$ cat config.mk
export PLATFORM = ihp-sg13g2
export DESIGN_NAME = fetch_queue_unit
export DESIGN_NICKNAME = d
export VERILOG_FILES = /design/src/rtl/fetch_queue_unit.sv
export SDC_FILE = /design/constraint.sdc
export NUM_CORES = 1
export LEC_CHECK = 0
export CORE_ASPECT_RATIO = 1.5
export CORE_MARGIN = 20
export CORE_UTILIZATION = 50
export CTS_CLUSTER_SIZE = 6
export DETAILED_ROUTE_END_ITERATION = 10
export DONT_BUFFER_PORTS = 1
export GPL_TIMING_DRIVEN = 0
export PLACE_DENSITY = 0.67
export SLEW_MARGIN = 30
export SYNTH_ARGS = -nofsm -noshare
export SYNTH_HDL_FRONTEND = slang
export SYNTH_SLANG_ARGS = --single-unit
$ cat constraint.sdc
create_clock -name Clock -period 3.4 [get_ports Clock]
set_clock_uncertainty 0.2 [all_clocks]
set_input_delay 0.51 -clock Clock [delete_from_list [all_inputs] [get_ports Clock]]
set_output_delay 0.51 -clock Clock [all_outputs]
set_load 0.01 [all_outputs]
$ cat src/rtl/fetch_queue_unit.sv
// Instruction fetch stage: owns the PC, issues req/ack fetches and buffers returned instructions for decode.
// Optional macro FETCH_STATS_EN adds push/redirect counters on stat_fetched/stat_flushed.
module fetch_queue_unit #(
    parameter int                ADDR_W   = 32,
    parameter int                DATA_W   = 32,
    parameter int                DEPTH    = 4,
    parameter logic [ADDR_W-1:0] RESET_PC = '0
) (
    input  logic              Clock,
    input  logic              Reset,
    output logic              imem_req,
    output logic [ADDR_W-1:0] imem_addr,
    input  logic              imem_ack,
    input  logic [DATA_W-1:0] imem_rdata,
    input  logic              Jump,
    input  logic [25:0]       jump_index,
    input  logic              Branch,
    input  logic              Zero,
    input  logic [ADDR_W-1:0] br_pc,
    input  logic [ADDR_W-1:0] br_imm,
    output logic              inst_valid,
    input  logic              inst_ready,
    output logic [DATA_W-1:0] inst_data,
    output logic [ADDR_W-1:0] inst_pc
`ifdef FETCH_STATS_EN
    ,
    output logic [31:0]       stat_fetched,
    output logic [31:0]       stat_flushed
`endif
);

    localparam int PTR_W = $clog2(DEPTH);
    localparam int CNT_W = PTR_W + 1;

    typedef enum logic [1:0] {FETCH, WAIT, DROP} state_t;

    state_t            state_q, state_d;
    logic [ADDR_W-1:0] pc_q, pc_d;
    logic [PTR_W-1:0]  rdPtr_q, wrPtr_q;
    logic [CNT_W-1:0]  count_q, count_d;
    logic [DATA_W-1:0] dataMem [DEPTH];
    logic [ADDR_W-1:0] pcMem [DEPTH];

    logic              redirect, full, push, pop;
    logic [ADDR_W-1:0] brPcPlus4, branchTarget, jumpTarget, redirectTarget;

    assign redirect     = Jump | (Branch & Zero);
    assign brPcPlus4    = br_pc + ADDR_W'(4);
    assign branchTarget = brPcPlus4 + (br_imm << 2);

    generate
        if (ADDR_W > 28) begin : g_jumpHi
            assign jumpTarget = {brPcPlus4[ADDR_W-1:28], jump_index, 2'b00};
        end else begin : g_jumpLo
            assign jumpTarget = {jump_index, 2'b00};
        end
    endgenerate

    assign redirectTarget = Jump ? jumpTarget : branchTarget;

    assign full       = (count_q == CNT_W'(DEPTH));
    assign inst_valid = (count_q != '0);
    assign inst_data  = inst_valid ? dataMem[rdPtr_q] : '0;
    assign inst_pc    = inst_valid ? pcMem[rdPtr_q]   : '0;
    assign pop        = inst_valid & inst_ready;
    // A request is only ever issued with room in the queue, so a push normally never meets a full queue.
    assign push       = (state_q == WAIT) & imem_ack & ~redirect & (~full | pop);

    assign imem_req  = ~Reset & (state_q == FETCH) & ~full;
    assign imem_addr = {pc_q[ADDR_W-1:2], 2'b00};

    always_comb begin
        state_d = state_q;
        pc_d    = pc_q;
        case (state_q)
            FETCH: begin
                if (redirect) state_d = imem_req ? DROP : FETCH;
                else if (imem_req) state_d = WAIT;
            end
            WAIT: begin
                if (redirect) state_d = imem_ack ? FETCH : DROP;
                else if (imem_ack) state_d = FETCH;
            end
            DROP: begin
                // A redirect while dropping keeps dropping unless the squashed ack has just arrived.
                if (imem_ack) state_d = FETCH;
            end
            default: state_d = FETCH;
        endcase
        if (redirect) pc_d = redirectTarget;
        else if (push) pc_d = pc_q + ADDR_W'(4);
    end

    always_comb begin
        count_d = count_q;
        case ({push, pop})
            2'b10:   count_d = count_q + CNT_W'(1);
            2'b01:   count_d = count_q - CNT_W'(1);
            default: count_d = count_q;
        endcase
    end

    always_ff @(posedge Clock) begin
        if (Reset) begin
            state_q <= FETCH;
            pc_q    <= RESET_PC;
            rdPtr_q <= '0;
            wrPtr_q <= '0;
            count_q <= '0;
        end else if (redirect) begin
            state_q <= state_d;
            pc_q    <= pc_d;
            rdPtr_q <= '0;
            wrPtr_q <= '0;
            count_q <= '0;
        end else begin
            state_q <= state_d;
            pc_q    <= pc_d;
            count_q <= count_d;
            if (push) wrPtr_q <= wrPtr_q + PTR_W'(1);
            if (pop)  rdPtr_q <= rdPtr_q + PTR_W'(1);
        end
    end

    always_ff @(posedge Clock) begin
        if (!Reset && push) begin
            dataMem[wrPtr_q] <= imem_rdata;
            pcMem[wrPtr_q]   <= pc_q;
        end
    end

`ifdef FETCH_STATS_EN
    always_ff @(posedge Clock) begin
        if (Reset) begin
            stat_fetched <= '0;
            stat_flushed <= '0;
        end else begin
            if (push)     stat_fetched <= stat_fetched + 32'd1;
            if (redirect) stat_flushed <= stat_flushed + 32'd1;
        end
    end
`endif

endmodule

Word level (Yosys, flattened, before mapping)
Memories as Yosys holds them, arrays and structs flattened. A register that Yosys moved wholly into a read port is not among the register bits. Cells that the tools add are included.

Divide/modulo/power cells: 0. Multiply operators: 0. $add $sub $neg: 7. Magnitude comparators: 0. Bitwise gates (word level): 12. Equal/unequal tests: 6. Shifts and indexed selects: 0. Multiplexer cells: 19. Reduce and logical (&&, ||, !) cells: 7.

Operators with widths (number): $mux W32 (5); $add A32 B3 Y32 const B (2); $add A32 B32 Y32 (1); $mux W2 (10); $and A1 B1 Y1 (7); $pmux W2 S3 (1); $pmux W3 S2 (1); $add A2 B1 Y2 const B (2); $eq A2 B1 Y1 const B (2); $eq A2 B2 Y1 const B (2); $reduce_bool A2 Y1 (2); $add A3 B1 Y3 const B (1); $eq A3 B3 Y1 const B (1); $ne A3 B3 Y1 const B (1); $not A1 Y1 (3); $reduce_bool A3 Y1 (1); $sub A3 B1 Y3 const B (1); $logic_not A2 Y1 (1); $mux W1 (2); $or A1 B1 Y1 (2); $reduce_or A2 Y1 (1); $logic_and A1 B1 Y1 (1); $logic_not A1 Y1 (1).

Register bits: 41. Latch bits: 0. RAM bits: 256. Word-level logic and storage cells: 58. Output and inout port bits: 98. ROM bits: 0. Memories kept: 2.

Memories: dataMem (depth 4, width 32, rd ports 1, clocked after Yosys merged registers in 1, write ports 1, RTL line 41) `logic [DATA_W-1:0] dataMem [DEPTH];`; pcMem (depth 4, width 32, rd ports 1, clocked after Yosys merged registers in 1, write ports 1, RTL line 42) `logic [ADDR_W-1:0] pcMem [DEPTH];`.

Depth between registers and ports, before layout
Gate-level depths: netlist of the first run.

Depth in word-level cells: 8. Gate-level depth with buffers: 23. Gate-level depth less buffers: 16.

Worst setup path before layout of the first run
No wires, ideal clock.

Kind: input port to flip-flop. From: in br_pc[5]. To: reg pc_q[30]. Buffers on the path: 5. Slack: 0.222 ns. Arrival time: 2.856 ns. Cell stages on the path: 21. Data required time: 3.078 ns. Setup time: 0.122 ns. Path through: buf_8 -> nand4_1 -> buf_2 -> buf_4 -> or4_1 -> buf_4 -> nor3_2 -> xnor2_1 -> or3_1 -> a21o_1 -> nor4_1 -> a21oi_1 -> nor4_2 -> buf_2 -> a221oi_1 -> a221oi_1 -> o21ai_1 -> xor2_1 -> a21o_1 -> a21o_1 -> a21oi_1.

Cells in the longest elaborated chain, start to end: 4.

Ends and longest elaborated chain: from (decl) (RTL line 19) `input logic [ADDR_W-1:0] br_pc,`; $add A32 B3 Y32 (*) (RTL line 48) `assign brPcPlus4 = br_pc + ADDR_W'(4);`; $add A32 B32 Y32 (RTL line 49) `assign branchTarget = brPcPlus4 + (br_imm << 2);`; $mux W32 (*) (RTL line 59) `assign redirectTarget = Jump ? jumpTarget : branchTarget;`; $mux W32 (*) (RTL line 90) `if (redirect) pc_d = redirectTarget;`; to (signal assigned) (RTL line 112) `pc_q <= pc_d;`; to (signal assigned) (RTL line 118) `pc_q <= pc_d;`; to (decl) (RTL line 38) `logic [ADDR_W-1:0] pc_q, pc_d;`.

Mark *: on every way between the ends. The rest lies on a longest branch, timed or not. A chain may end at the register's enable or synchronous reset.

Worst setup path after layout of the first run
From: in br_pc[2]. To: reg pc_q[26].

Cells in the longest elaborated chain, start to end: 4.

Ends and longest elaborated chain (RTL line): $add A32 B3 Y32 (48); $add A32 B32 Y32 (49); $mux W32 (59); $mux W32 (90).

No other way between the ends.

==> impl_results.md, run 1 <==
* Outcome: complete, but fails checks
* Failing checks: negative setup slack
* Grt total ovfl at 0
* Die Ht at 356 um
* DIE AREA at 89300 sq um
* Slew Viols, Final at 0
* Routed Antenna Nets at 0
* Synthesized cell area at 33300 sq um
* Final wirelength at 74300 um
* Slew HR at 0.822
* TritonCTS buffer count at 59
* RSZ-0062 raised after global routing: yes
* Via count at 14460
* Worst hold endpoint: pcMem[2][21]
* WL per Instance at 32.0 um
* R2r worst-path depth at 20
* Chip width at 251 um
* Net switching power figure at 1.65 mW
* CP Depth at 25
* Worst Path Arrival at 3.37 ns
* Power per cell area at 244 nW/um^2
* CTS H-tree lvls at 3
* MaxCap Viol Count at 0
* Hold Crit Depth at 2
* Worst slew pin tran at 0.446 ns
* Top cell type by total area after synthesis: dfrbpq_1
* Ranking of synthesized cells by area: dfrbpq_1 44%, mux2_1 14%, mux4_1 7.3%
* Largest net degree at the start of global routing at 11
* Max-fanout violation count at 0
* Share of layout cells above drive strength 1 at 0.0890
* Worst setup EP type: flop
* Tapcell Cnt at 0
* Post-route setup TNS at -0.0200 ns
* Layout Nets at 2450
* VDD IR max at 0.00594 V
* Core Rows at 82
* Critical-path top delay cell: a221oi_1
* Reg2reg end: pc_q[31]
* Final core utilization at 0.614
* CTS tree: built
* Cell internal pwr at 8.12 mW
* First-pass GRT wire length at 109000 um
* Area share of the largest cell type after synthesis at 0.440
* Ys flop type: dfrbpq_1
* Routability congestion estimate at 0.543
* # port buffers at 0
* Pre-Repair DR Iteration Count at 5
* Crit Path Max Fanout at 8
* FMAX at 0.292 GHz
* Initial Util at 0.511
* RR Startpoint: pc_q[3]
* Flop2flop setup slack at 0.14 ns
* Startpoint types: input port
* Clock root buffer: buf_16
* Comb pwr share at 0.084
* Number of diodes at 0
* Final Critical Period at 3.42 ns
* Core area at 65200 sq um
* DRC viols at 0
* Sw frac at 0.169
* Layout overhead on the synthesized area at 20.2%
* Synth Warn # at 1
* Worst-skew pair later-pin latency at 0.28 ns
* Filler Cell Count at 3281
* Final Worst Setup Slack at -0.0200 ns
* Pre-CTS setup slack at -0.871 ns
* Hold WS at 0.0842 ns
* DR vias/cell at 6.22
* Sequential Power Share at 0.511
* Static Leak at 1830 nW
* Crit-path max cell delay at 0.26 ns
* Register bit count reported by yosys at 299
* Fin cells at 2326
* Synth cell types at 42
* Placed cells at 2205
* Initial antenna violation count at 0
* Avg Inst Size Synth at 18.5 sq um
* Fin. Hold Viols at 0
* Gate Count Post-Synth at 1804
* Seq/Total Area, Yosys at 0.440
* Buffer and inverter count on the worst path at 9
* Cell family with most CP delay: compound AO/OA/AOI/OAI gates
* Hold Path Class: flop to flop
* Max clock buf depth at 3
* Fin crit share at 1.01
* CP required at 3.35 ns
* Clock transition at the registers of the reported paths at 0.02 ns
* DR iter-0 viols at 821
* HPWL Detailed at 59500 um
* Clock network power share at 0.405
* Final setup viols at 1
* Crit Path Category: input port to flop
* Ports at 227
* Gr usage total at 0.107
* HP Start: pcMem[2][21]
* Critical Path Most Common Cell: o21ai_1
* Number of global-route vias before repair at 14426
* CTS sink cnt at 299
-- power groups by stage --
stage,clock (mW),combinational [mW],sequential [mW]
6_report,3.96,0.826,4.99
3_3_place_gp,0,0.748,5.02
4_1_cts,3.98,0.794,4.99
5_1_grt,4.11,0.900,5.00
3_5_place_dp,0,0.775,5.03
2_1_floorplan,0,0.620,5.01
-- kinds of logic (layout without fill, tap and decap cells) --
group,Yosys count,count (layout),share of synthesized area
XOR/XNOR,100,100,0.0436
buffers and inverters,301,524,0.0792
AND/OR/NAND/NOR,491,491,0.135
other,2,301,0.000436
flip-flops,299,299,0.440
multiplexers,319,319,0.212
AO/OA/AOI/OAI,292,292,0.0898
-- layout by cell type, fill, tap and decap left out, types with 25 or more instances in the layout --
| cell | n |
|---|---|
| xor2_1 | 33 |
| a22oi_1 | 26 |
| buf_2 | 48 |
| mux2_1 | 255 |
| nand4_1 | 25 |
| nand2_1 | 95 |
| a21oi_1 | 81 |
| a221oi_1 | 37 |
| nor3_1 | 33 |
| mux4_1 | 64 |
| inv_1 | 56 |
| nor2_1 | 100 |
| tiehi | 299 |
| buf_1 | 307 |
| xnor2_1 | 67 |
| dfrbpq_1 | 299 |
| nor2b_1 | 74 |
| o21ai_1 | 117 |
| buf_16 | 74 |
| nand3_1 | 35 |
-- layer usage --
| layer | vias to the layer above | routed length (um) | track usage |
|---|---|---|---|
| Metal4 | 7 | 3390 | 0.00611 |
| Metal3 | 415 | 31000 | 0.157 |
| Metal1 | 7373 | - | - |
| Metal5 | - | 72 | 0 |
| Metal2 | 6665 | 39800 | 0.277 |
-- registers in the layout (all words and copies together), names as in the netlist, named ones only --
| name | count |
|---|---|
| dataMem | 128 |
| count_q | 3 |
| pc_q | 32 |
| pcMem | 128 |
| wrPtr_q | 2 |
| rdPtr_q | 2 |
| state_q | 2 |
-- Yosys cell counts (all sizes together) (18+ instances only) --
cell type	n
and2	22
xnor2	67
inv	56
mux4	64
a22oi	26
nand3	35
a21oi	91
nor2b	74
buf	245
a221oi	37
dfrbpq	299
nand4	25
a21o	21
nand2	96
nor2	107
nor3	44
nand2b	18
xor2	33
o21ai	117
mux2	255
-- through the flow --
stage | instance area [sq um] | total power, mW
floorplan | 35500 | 5.63
global placement | 35500 | 5.77
detailed placement | 36200 | 5.80
CTS | 39500 | 9.77
global route | 40000 | 10.0
finish | 40000 | 9.78
-- worst register-to-register path, stage delays in order (launching register included) --
cell and delay [ns]:
dfrbpq_1 0.21, buf_2 0.10, buf_2 0.14, nand4_1 0.18
nor2_2 0.10, and2_1 0.10, buf_2 0.09, and3_1 0.15
nand3_1 0.13, nor2_1 0.12, and2_1 0.14, and3_1 0.14
buf_1 0.10, and4_1 0.20, and4_1 0.21, and4_1 0.17
buf_1 0.11, and4_1 0.20, xor2_1 0.12, o21ai_1 0.08
nor4_1 0.15
-- cell type report --
cell class	instances	area (sq um)	area share
multi-input cells	1202	16100	0.403
clock buffers	65	2950	0.0736
tie cells	301	2180	0.0546
repair buffers	159	1450	0.0361
inverters	56	307	0.00766
flip-flops and latches	299	14600	0.366
clock inverters	1	5.44	0.000136
plain buffers	243	2360	0.0589
-- worst max path at each step --
stage	start	endpoint	slack, ns
detailed placement	br_pc[4]	pc_q[26]	-0.87
global route	br_pc[2]	pc_q[26]	-0.15
CTS	br_pc[2]	pc_q[30]	0.005
finish	br_pc[2]	pc_q[26]	-0.02
global placement	br_pc[5]	pc_q[26]	-0.37
floorplan	br_pc[5]	pc_q[30]	0.22
-- what timing repair did --
| item | in CTS | in global routing |
|---|---|---|
| pin swaps | 22 | 52 |
| setup buffers | 24 | 32 |
| gates resized for setup | 31 | 43 |
| endpoints found under the hold margin | 0 | 0 |
| endpoints found under the setup margin | 47 | 61 |
| hold buffers | 0 | 0 |
No activity file was read; power rests on OpenSTA's default activity.
==> run 2, diff against run 1 <==
--- a/config.mk
+++ b/config.mk
@@ -5,14 +5,15 @@
 export SDC_FILE = /design/constraint.sdc
 export NUM_CORES = 1
 export LEC_CHECK = 0
+export CELL_PAD_IN_SITES_DETAIL_PLACEMENT = 1
+export CELL_PAD_IN_SITES_GLOBAL_PLACEMENT = 1
 export CORE_ASPECT_RATIO = 1.5
-export CORE_MARGIN = 20
 export CORE_UTILIZATION = 50
 export CTS_CLUSTER_SIZE = 6
 export DETAILED_ROUTE_END_ITERATION = 10
 export DONT_BUFFER_PORTS = 1
 export GPL_TIMING_DRIVEN = 0
-export PLACE_DENSITY = 0.67
+export PLACE_DENSITY = 0.8
 export SLEW_MARGIN = 30
 export SYNTH_ARGS = -nofsm -noshare
 export SYNTH_HDL_FRONTEND = slang
==> impl_results.md, run 2 (synthesis gave the netlist of run 1 again) <==
* Slew Viols, Final at 0
* Pre-Repair DR Iteration Count at 5
* Biggest regs: dataMem: 128 flops, pcMem: 128 flops, pc_q: 32 flops
* Number of global-route vias before repair at 15223
* Grt total ovfl at 0
* Die Ht at 351 um
* Chip width at 246 um
* Sequential Power Share at 0.508
* Core Rows at 83
* Static Leak at 1650 nW
* VDD IR max at 0.00522 V
* Routability congestion estimate at 0.522
* Worst-skew pair later-pin latency at 0.28 ns
* Hold Path Class: flop to flop
* Layout Nets at 2454
* Ports at 227
* RR Startpoint: pc_q[2]
* Largest net degree at the start of global routing at 11
* Flop2flop setup slack at 0.09 ns
* Fin. Hold Viols at 0
* R2r worst-path depth at 20
* Number of hold buffers added after cts at 0
* WL per Instance at 35.4 um
* Filler Cell Count at 4081
* Slew HR at 0.815
* Clock root buffer: buf_16
* Share of layout cells above drive strength 1 at 0.0901
* Initial Util at 0.505
* TritonCTS buffer count at 59
* Crit Path Max Fanout at 8
* Critical Path Source: br_pc[13]
* Startpoint types: input port
* Sw frac at 0.174
* Comb pwr share at 0.087
* Core area at 66000 sq um
* Max clock buf depth at 3
* Worst setup EP type: flop
* CTS tree: built
* Commonest cells after routing, fill and taps aside: 313 x buf_1, 299 x dfrbpq_1, 299 x tiehi
* CTS sink cnt at 299
* CTS H-tree lvls at 3
* Final Power at 9.84 mW
* Commonest non-fill, non-tap cell in the layout: buf_1
* Clock network power share at 0.405
* Layout overhead on the synthesized area at 20.2%
* Failing checks: negative setup slack
* CP required at 3.36 ns
* First-pass GRT wire length at 120000 um
* Cell internal pwr at 8.12 mW
* Via count at 14966
* # port buffers at 0
* RSZ-0062 raised after global routing: yes
* Max-fanout violation count at 0
* Routed Antenna Nets at 0
* DR vias/cell at 6.42
* Critical Path End: pc_q[30]
* DR iter-0 viols at 1039
* Outcome: complete, but fails checks
* Final setup viols at 3
* Final Critical Period at 3.47 ns
* Number of diodes at 0
* HPWL Detailed at 63700 um
* DIE AREA at 86300 sq um
* Final wirelength at 82600 um
* DRC viols at 0
* Initial antenna violation count at 0
* Net switching power figure at 1.71 mW
* Crit Path Category: input port to flop
* Reg2reg end: pc_q[31]
* Gr usage total at 0.123
* Tapcell Cnt at 0
* Fin crit share at 1.02
* Final Worst Setup Slack at -0.0678 ns
* Clock transition at the registers of the reported paths at 0.02 ns
* Final core utilization at 0.607
* Worst slew pin tran at 0.465 ns
* Worst Path Arrival at 3.43 ns
* Footprint of the multi-input gates at 16200 sq um
* FMAX at 0.288 GHz
* MaxCap Viol Count at 0
* FF+latch area at 14600 sq um
* Power per cell area at 246 nW/um^2
[run 2: cell types whose count changed in the layout (fill, tap and decap cells not counted), moves of 3 or more]
| cell | before | now |
|---|---|---|
| buf_2 | 48 | 44 |
| buf_4 | 18 | 24 |
| a21oi_1 | 81 | 77 |
| buf_1 | 307 | 313 |
| buf_8 | 20 | 17 |
| a21oi_2 | 10 | 14 |
[run 2: final cells by class]
class,count,share of cell area
flip-flops and latches,299,0.366
clock inverters,1,0.000136
repair buffers,162,0.0360
plain buffers,244,0.0584
multi-input cells,1202,0.404
inverters,56,0.00775
tie cells,301,0.0546
clock buffers,65,0.0736
[run 2: power groups by stage]
stage / combinational (mW) / sequential, mW / clock [mW]
floorplan: 0.620 / 5.01 / 0
global placement: 0.752 / 5.02 / 0
global route: 0.933 / 5.00 / 4.13
CTS: 0.813 / 5.00 / 4.00
detailed placement: 0.792 / 5.03 / 0
finish: 0.857 / 5.00 / 3.99
[run 2: timing repair]
item	in CTS	in global routing
gates resized for setup	27	47
endpoints found under the setup margin	88	80
pin swaps	23	50
setup buffers	20	39
[run 2: how the worst min path moves through the flow]
stage          depth (start not counted)              to            from
5_1_grt                                1  dataMem[3][29]  imem_rdata[29]
3_5_place_dp                           2     pcMem[2][6]     pcMem[2][6]
2_1_floorplan                          2    pcMem[0][12]    pcMem[0][12]
4_1_cts                                2     pcMem[2][6]     pcMem[2][6]
6_report                               2     pcMem[2][6]     pcMem[2][6]
3_3_place_gp                           2    pcMem[0][22]    pcMem[0][22]
[run 2: layer usage]
| layer | GRT usage | wire length (um) | up-vias | share of wire |
|---|---|---|---|---|
| Metal1 | - | - | 7398 | - |
| Metal2 | 0.340 | 47300 | 7201 | 0.57 |
| Metal3 | 0.168 | 32500 | 367 | 0.39 |
| Metal4 | 0.00442 | 2800 | 0 | 0.034 |
| Metal5 | 0 | 0 | - | 0 |
[run 2: per-stage QoR]
stage	setup TNS [ns]	instances	setup slack, ns	hold WS [ns]	instance area [sq um]
6_report	-0.136	2330	-0.0678	0.0914	40000
5_1_grt	-0.910	2330	-0.177	0.0957	40000
4_1_cts	-0.0295	2291	-0.0295	0.0865	39400
3_5_place_dp	-48.69	2205	-0.902	0.0795	36200
3_3_place_gp	-2.77	2103	-0.359	0.0715	35500
2_1_floorplan	0	2103	0.222	0.0623	35500
[run 2: critical path: stages]
cell      delay, ns
buf_8          0.05
buf_4          0.10
and3_2         0.16
and4_1         0.18
buf_4          0.12
buf_4          0.11
nand4_1        0.13
buf_2          0.11
nand2_1        0.07
a221oi_1       0.16
and2_1         0.11
a22oi_1        0.21
buf_2          0.18
a21oi_2        0.07
nor4_2         0.14
buf_2          0.13
a221oi_1       0.11
a221oi_1       0.18
o21ai_1        0.12
xor2_1         0.14
a21o_1         0.14
a21o_1         0.13
a21oi_2        0.05
